--- src/rtl/u_pkg.sv ---
// Shared definitions for the unary (thermometer) encoder: count width,
// S1 payload layout and the reference encode function.
package u_pkg;

  // Upper bounds used to size package-level types; W must stay below MAX_W.
  localparam int MAX_W  = 256;
  localparam int MAX_CW = 9;

  function automatic int cw(input int w);
    return $clog2(w) + 1;
  endfunction

  typedef struct packed {
    logic [MAX_CW-1:0] count;
    logic              compliment;
    logic              range_ok;
  } s1_payload_t;

  // Bits at or above w are always zero, also in complement form.
  function automatic logic [MAX_W-1:0] unary_encode(input logic [MAX_CW-1:0] k,
                                                    input logic compl,
                                                    input int w);
    logic [MAX_W-1:0] code;
    code = '0;
    for (int j = 0; j < MAX_W; j++) begin
      if (j < w) code[j] = (j < int'(k)) ^ compl;
    end
    return code;
  endfunction

endpackage

--- src/rtl/u_enc_stage.sv ---
// Valid/ready pipeline register; payload only loads while the stage can accept,
// so a stalled entry holds stable.
module u_enc_stage #(
  parameter int DW = 8
) (
  input  logic          clk,
  input  logic          arst,
  input  logic          in_valid,
  input  logic [DW-1:0] in_data,
  output logic          in_ready,
  output logic          out_valid,
  output logic [DW-1:0] out_data,
  input  logic          out_ready
);

  assign in_ready = !out_valid | out_ready;

  always_ff @(posedge clk or posedge arst) begin
    if (arst) begin
      out_valid <= 1'b0;
      out_data  <= '0;
    end else if (in_ready) begin
      out_valid <= in_valid;
      if (in_valid) out_data <= in_data;
    end
  end

endmodule

--- src/rtl/u_enc.sv ---
// Two-stage binary-to-thermometer encoder with valid/ready output and a sticky
// out-of-range error flag.
module u_enc
  import u_pkg::*;
#(
  parameter int W                     = 16,
  parameter bit P_ADMIT_COMPLIMENT_EN = 1'b1,
  localparam int CW                   = cw(W)
) (
  input  logic          clk,
  input  logic          arst,
  input  logic          i_valid,
  input  logic [CW-1:0] i_count,
  input  logic          i_compliment,
  output logic          o_ready,
  output logic          o_valid,
  output logic [W-1:0]  o_code,
  output logic          o_is_compliment,
  input  logic          i_ready,
  output logic          o_err,
  input  logic          i_err_clr
);

  s1_payload_t      s1_in;
  s1_payload_t      s1_q;
  logic             s1_valid;
  logic             s1_down_rdy;
  logic [W:0]       s2_in;
  logic [W:0]       s2_q;
  logic             s2_rdy;
  logic             err_set;
  logic [MAX_W-1:0] code_full;

  always_comb begin
    s1_in            = '0;
    s1_in.count      = MAX_CW'(i_count);
    s1_in.compliment = P_ADMIT_COMPLIMENT_EN & i_compliment;
    s1_in.range_ok   = (int'(i_count) < W);
  end

  // An out-of-range entry is discarded, so it never waits on S2.
  assign s1_down_rdy = s2_rdy | !s1_q.range_ok;

  u_enc_stage #(.DW($bits(s1_payload_t))) u_s1 (
    .clk       (clk),
    .arst      (arst),
    .in_valid  (i_valid),
    .in_data   (s1_in),
    .in_ready  (o_ready),
    .out_valid (s1_valid),
    .out_data  (s1_q),
    .out_ready (s1_down_rdy)
  );

  assign code_full = unary_encode(s1_q.count, s1_q.compliment, W);
  assign s2_in     = {code_full[W-1:0], s1_q.compliment};

  generate
    if (W < MAX_W) begin : g_hi
      logic code_hi_unused;
      assign code_hi_unused = ^code_full[MAX_W-1:W];
    end
  endgenerate

  u_enc_stage #(.DW(W + 1)) u_s2 (
    .clk       (clk),
    .arst      (arst),
    .in_valid  (s1_valid & s1_q.range_ok),
    .in_data   (s2_in),
    .in_ready  (s2_rdy),
    .out_valid (o_valid),
    .out_data  (s2_q),
    .out_ready (i_ready)
  );

  assign o_code          = s2_q[W:1];
  assign o_is_compliment = s2_q[0];

  // S1 holds a bad entry for exactly one cycle, so this pulses once per error.
  assign err_set = s1_valid & !s1_q.range_ok;

  always_ff @(posedge clk or posedge arst) begin
    if (arst)           o_err <= 1'b0;
    else if (err_set)   o_err <= 1'b1;
    else if (i_err_clr) o_err <= 1'b0;
  end

endmodule

--- config.mk ---
export PLATFORM = ihp-sg13g2
export DESIGN_NAME = u_enc
export DESIGN_NICKNAME = d
export VERILOG_FILES = /design/src/rtl/u_pkg.sv /design/src/rtl/u_enc_stage.sv /design/src/rtl/u_enc.sv
export SDC_FILE = /design/constraint.sdc
export NUM_CORES = 1
export LEC_CHECK = 0
export ABC_AREA = 1
export BUFFER_PORTS_ARGS = -buffer_cell sg13g2_buf_2
export CAP_MARGIN = 10
export CELL_PAD_IN_SITES_DETAIL_PLACEMENT = 1
export CELL_PAD_IN_SITES_GLOBAL_PLACEMENT = 2
export CORE_ASPECT_RATIO = 1.1
export CORE_UTILIZATION = 35
export DETAILED_ROUTE_END_ITERATION = 12
export PLACE_DENSITY = 0.89
export SETUP_SLACK_MARGIN = 0.05
export SYNTH_ARGS = -nofsm -noshare
export SYNTH_HDL_FRONTEND = slang
export SYNTH_SLANG_ARGS = --single-unit
--- constraint.sdc ---
create_clock -name clk -period 1.1 [get_ports clk]
set_clock_uncertainty 0.15 [all_clocks]
set_input_delay 0.22 -clock clk [delete_from_list [all_inputs] [get_ports clk]]
set_output_delay 0.22 -clock clk [all_outputs]
set_load 0.03 [all_outputs]
==> results.yml, run 1 <==
run_status:
  outcome: "finished, final reports clean"
flow_run:
  maxCapViolCount: 0
global_route:
  metal3_usage_pct: 7.709
  grt-ovfl-total: 0
  grt_use_metal2_pct: 13.24
  grt_util_metal4_pct: 0
  first_global_vias: 1363
  gr-max-usage-layer: "Metal2"
  grt_usage_pct: 5.051
  grt_pass1_wl_mm: 8.258
  grt_antenna_before_repair: 0
  grt_max_degree: 9
yosys:
  syn_area_per_cell_um2: 14.98
  synth_cell_types: 20
  syn-num-nets: 183
  ys_ff_latch: 27
  synth_sequential_area_ratio_pct: 51.34
  syn_area_mm2: 0.002576
  yosys_warnings: 1
  synth_cells: 172
worst_setup_path:
  crit_type: "reg -> out"
  cp.arrival_ps: 680
  cp.required_ps: 730
  crit_path_end_kind: "primary output"
  cp-start-kind: "flip-flop"
  cp_max_fo: 3
clock_network:
  clk_latency_ps: 200
  clk_pin_slew_ps: 50
  cts_sinks: 27
  htreeDepth: 2
  cts_buffer_depth: 2
  cts_tree: "built"
  cts-buffers-inserted: 5
  root_buffer: "buf_4"
timing:
  worst_pin_slew_ps: 171.4
  rsz0062_at_grt: "yes"
  slew_headroom_pct: 93.16
  max_clock_freq_ghz: 0.9511
  drv_fanout: 0
  finalSetupTns_ps: 0
  final_hold_viol_count: 0
  slew_violations: 0
  setup_viol: 0
  worst_slack_ps: 48.61
  period_share_pct: 95.58
  holdWs_ps: 22.49
  fin_crit_ps: 1051
floorplanning:
  core_mm2: 0.007053
  initial_utilization_pct: 36.53
  die_w_um: 116.8
  tap_cells: 0
  die_area_mm2: 0.01460
  die_h_um: 125.0
  rows: 23
  ios: 31
worst_hold_path:
  worst_hold_path_type: "in -> reg"
placement:
  dp_hpwl_mm: 3.954
  place_ws_ps: 32.92
  gp_congestion: 0.5322
  port-buffer-count: 30
final_layout:
  post-route-util_pct: 45.48
  layout_common_cells: "53 x nand2_1, 36 x buf_2, 23 x dfrbpq_1"
  drive_above_1_share_pct: 32.34
  diodes: 0
  area_growth_syn_to_layout_pct: 24.51
  num-nets-final: 245
  layout_commonest_cell: "nand2_1"
power_and_ir_drop:
  power_leakage_uw: 0.2363
  pwr-share-seq_pct: 59.3
  p_sw_uw: 762.8
  p_int_uw: 2125
  powerDensity_mw_per_mm2: 900.4
  p_total_uw: 2888
  clock_power_share_pct: 14.3
  peakVddDrop_mv: 4.293
  combPwrFrac_pct: 26.4
  swShare_pct: 26.41
route:
  viasPerCell: 5.179
  drc: 0
  wl_per_cell_um: 21.34
  wl_mm: 5.016
  via_count: 1217
  antenna_left: 0
  drt_iter0_drc: 56
  dr.pass1.iters: 4
==> repair_timing <==
action | 4_1_cts | 5_1_grt
endpoints found under the setup margin | 3 | 19
resized for setup | 1 | 12
endpoints found under the hold margin | 0 | 1
setup buffers | 4 | 4
hold buffers | 0 | 1
pin swaps | 2 | 4
==> stage by stage <==
step / cell area, µm² / instances
floorplan: 2578 / 172
global placement: 2985 / 218
detailed placement: 2985 / 218
CTS: 3128 / 230
global route: 3208 / 235
finish: 3208 / 235
==> path summary, 6_finish.rpt <==
check,startpoint,end,slack (ps),cells past startpoint
max,u_s2.out_valid$_DFFE_PP0P_,o_ready,50,3
min in group asynchronous,arst,u_s2.out_data[11]$_DFFE_PP0P_,180,3
min,i_count[4],u_s1.out_data[0]$_DFFE_PP0P_,20,2
max in group asynchronous,arst,u_s2.out_data[12]$_DFFE_PP0P_,420,4
min reg2reg,u_s2.out_data[16]$_DFFE_PP0P_,u_s2.out_data[16]$_DFFE_PP0P_,150,2
max reg2reg,u_s2.out_valid$_DFFE_PP0P_,u_s1.out_data[2]$_DFFE_PP0P_,80,7
==> metal layers <==
metal / wire length [µm] / up-vias / share of wire (%)
Metal2: 2857 / 527 / 57
Metal3: 2122 / 6 / 42
Metal4: 36 / 0 / 0.72
Metal5: 0 / - / 0
Metal1: - / 684 / -
==> sequential cells by signal, indices dropped and copies added, names as in the netlist <==
register,count
o_err,1
u_s2.out_data,17
u_s1.out_valid,1
u_s2.out_valid,1
u_s1.out_data,7
==> synth_stat cells, drive strengths merged <==
library cell / number / area (µm²)
a21o: 1 / 12.70
a21oi: 10 / 90.72
and2: 1 / 9.072
buf: 4 / 107.0
dfrbpq: 27 / 1323
inv: 20 / 121.6
nand2: 65 / 511.7
nand2b: 7 / 68.95
nand3: 14 / 127.0
nand4: 1 / 10.89
nor2: 13 / 101.6
o21ai: 7 / 63.50
xnor2: 2 / 29.03
==> cells by family after synthesis <==
family | after synthesis | synth area share, %
AND/OR/NAND/NOR | 101 | 32.18
flip-flops | 27 | 51.34
buffers and inverters | 24 | 8.873
AO/OA/AOI/OAI | 18 | 6.479
XOR/XNOR | 2 | 1.127
==> power groups by stage <==
stage | Clock [µW] | Sequential [µW] | Combinational, µW
after floorplan | 0 | 1910 | 288
after global placement | 0 | 1730 | 741
after detailed placement | 0 | 1730 | 753
after CTS | 428 | 1710 | 770
after global routing | 472 | 1730 | 842
final | 413 | 1710 | 763
==> worst max-delay path: stages (launching register included) <==
cell and delay (ps):
dfrbpq_2 200, nand2_2 50, nand2b_2 130, buf_8 100
==> area by class of cell <==
cell class                 instances  area [µm²]
timing repair buffer              59       631.4
fill                             517        3845
inverter                          20       125.2
sequential                        27        1330
multi-input combinational        121        1029
clock inverter                     1       5.443
clock buffer                       7       87.09
Note: power is estimated with default switching activity, not from simulation.
==> inputs of run 2 (changes only) <==
--- a/config.mk
+++ b/config.mk
@@ -10,7 +10,6 @@
 export CAP_MARGIN = 10
 export CELL_PAD_IN_SITES_DETAIL_PLACEMENT = 1
 export CELL_PAD_IN_SITES_GLOBAL_PLACEMENT = 2
-export CORE_ASPECT_RATIO = 1.1
 export CORE_UTILIZATION = 35
 export DETAILED_ROUTE_END_ITERATION = 12
 export PLACE_DENSITY = 0.89
==> results.yml, run 2 (synthesis results as in run 1) <==
clock_network:
  cts_buffer_depth: 2
  clk_latency_ps: 200
  cts_sinks: 27
  clk_pin_slew_ps: 50
  htreeDepth: 2
  cts_tree: "built"
  cts-buffers-inserted: 5
  root_buffer: "buf_4"
floorplanning:
  die_h_um: 120.8
  die_area_mm2: 0.01459
  die_w_um: 120.8
  tap_cells: 0
  ios: 31
  rows: 22
  initial_utilization_pct: 36.26
  core_mm2: 0.007105
worst_setup_path:
  cp-start-kind: "flip-flop"
  r2r-start: "u_s2.out_valid$_DFFE_PP0P_"
  crit_type: "reg -> out"
  cp_max_fo: 3
  crit_path_end_kind: "primary output"
  cp.arrival_ps: 660
  crit_path_start: "u_s1.out_valid$_DFFE_PP0P_"
  cp.required_ps: 730
timing:
  fin_crit_ps: 1034
  slew_headroom_pct: 91.72
  worst_pin_slew_ps: 207.6
  period_share_pct: 94.01
  finalSetupTns_ps: 0
  slew_violations: 0
  max_clock_freq_ghz: 0.9670
  drv_fanout: 0
  setup_viol: 0
  final_hold_viol_count: 0
  rsz0062_at_grt: "yes"
route:
  wl_mm: 4.921
  dr.pass1.iters: 4
  viasPerCell: 5.232
  wl_metal4_um: 70
  wl_per_cell_um: 20.76
  drt_iter0_drc: 109
  drc: 0
  drt-metal2-wl_mm: 2.769
  antenna_left: 0
  via_count: 1240
  wl_metal3_mm: 2.081
power_and_ir_drop:
  power_leakage_uw: 0.2379
  powerDensity_mw_per_mm2: 909.1
  peakVddDrop_mv: 8.946
global_route:
  grt_antenna_before_repair: 0
  first_global_vias: 1317
  grt_usage_pct: 4.794
  grt_pass1_wl_mm: 7.596
  grt-ovfl-total: 0
  grt_max_degree: 9
placement:
  postPlaceCellArea_mm2: 0.002950
  gp_congestion: 0.4843
  dp_hpwl_mm: 3.759
  port-buffer-count: 30
final_layout:
  diodes: 0
  regMostFlops: "u_s2.out_data"
  num-nets-final: 247
  reg.largest.list: "u_s2.out_data (17), u_s1.out_data (7)"
  largest_reg_flops: 17
  fin_area_mm2: 0.003168
  layout_commonest_cell: "nand2_1"
  fillers: 535
  drive_above_1_share_pct: 29.54
  layout_common_cells: "54 x nand2_1, 35 x buf_2, 23 x dfrbpq_1"
  area_growth_syn_to_layout_pct: 22.96
worst_hold_path:
  min_from: "i_count[4]"
  worst_hold_path_type: "in -> reg"
flow_run:
  maxCapViolCount: 0
run_status:
  outcome: "finished, final reports clean"
-- run 2: through the flow --
| step | hold slack (ps) | utilization [%] | setup slack, ps | total power (µW) | cells |
|---|---|---|---|---|---|
| floorplan | 126.9 | - | 57.07 | 2202 | 172 |
| global placement | 130.1 | 41.52 | 28.02 | 2460 | 216 |
| detailed placement | 133.9 | 41.52 | 18.82 | 2476 | 216 |
| CTS | 6.913 | 43.13 | 50.59 | 2882 | 226 |
| global route | 2.432 | 44.59 | 17.06 | 3027 | 237 |
| finish | 15.17 | 44.59 | 65.88 | 2880 | 237 |
-- run 2: path summary, 6_finish.rpt --
path,end,slack [ps],depth (start not counted)
worst max-delay path,o_ready,70,4
worst min-delay path,u_s1.out_data[0]$_DFFE_PP0P_,20,2
worst max register to register,u_s2.out_data[10]$_DFFE_PP0P_,90,7
worst min register to register,u_s2.out_data[16]$_DFFE_PP0P_,140,2
max in group asynchronous,u_s2.out_valid$_DFFE_PP0P_,350,3
min in group asynchronous,u_s2.out_data[6]$_DFFE_PP0P_,240,2
-- run 2: area by class of cell --
type / count / area, µm² / share of cell area (%)
sequential: 27 / 1330 / 41.98
multi-input combinational: 121 / 1029 / 32.47
timing repair buffer: 61 / 595.1 / 18.79
inverter: 20 / 121.6 / 3.837
clock buffer: 7 / 87.09 / 2.749
clock inverter: 1 / 5.443 / 0.1718
-- run 2: repair_timing --
item	4_1_cts	5_1_grt
gates resized for setup	1	7
setup buffers	2	10
pin swaps	1	6
hold buffers	0	1
endpoints found under the setup margin	1	22
endpoints found under the hold margin	0	1
-- run 2: routing by layer --
| metal | track usage [%] | part of all wire (%) | vias up |
|---|---|---|---|
| Metal1 | - | - | 685 |
| Metal2 | 12.04 | 56 | 549 |
| Metal3 | 7.640 | 42 | 6 |
| Metal4 | 0 | 1.4 | 0 |
| Metal5 | 0 | 0 | - |
-- run 2: where the power goes --
group	switching, µW	internal [µW]
registers	91.0	1630
clock network	218	191
logic	458	293
total	767	2110
-- run 2: worst max-delay path, stage by stage, from the launching register on --
cell      delay (ps)
dfrbpq_2         200
nand2_2           70
inv_4             40
nand2b_2          50
buf_4            100
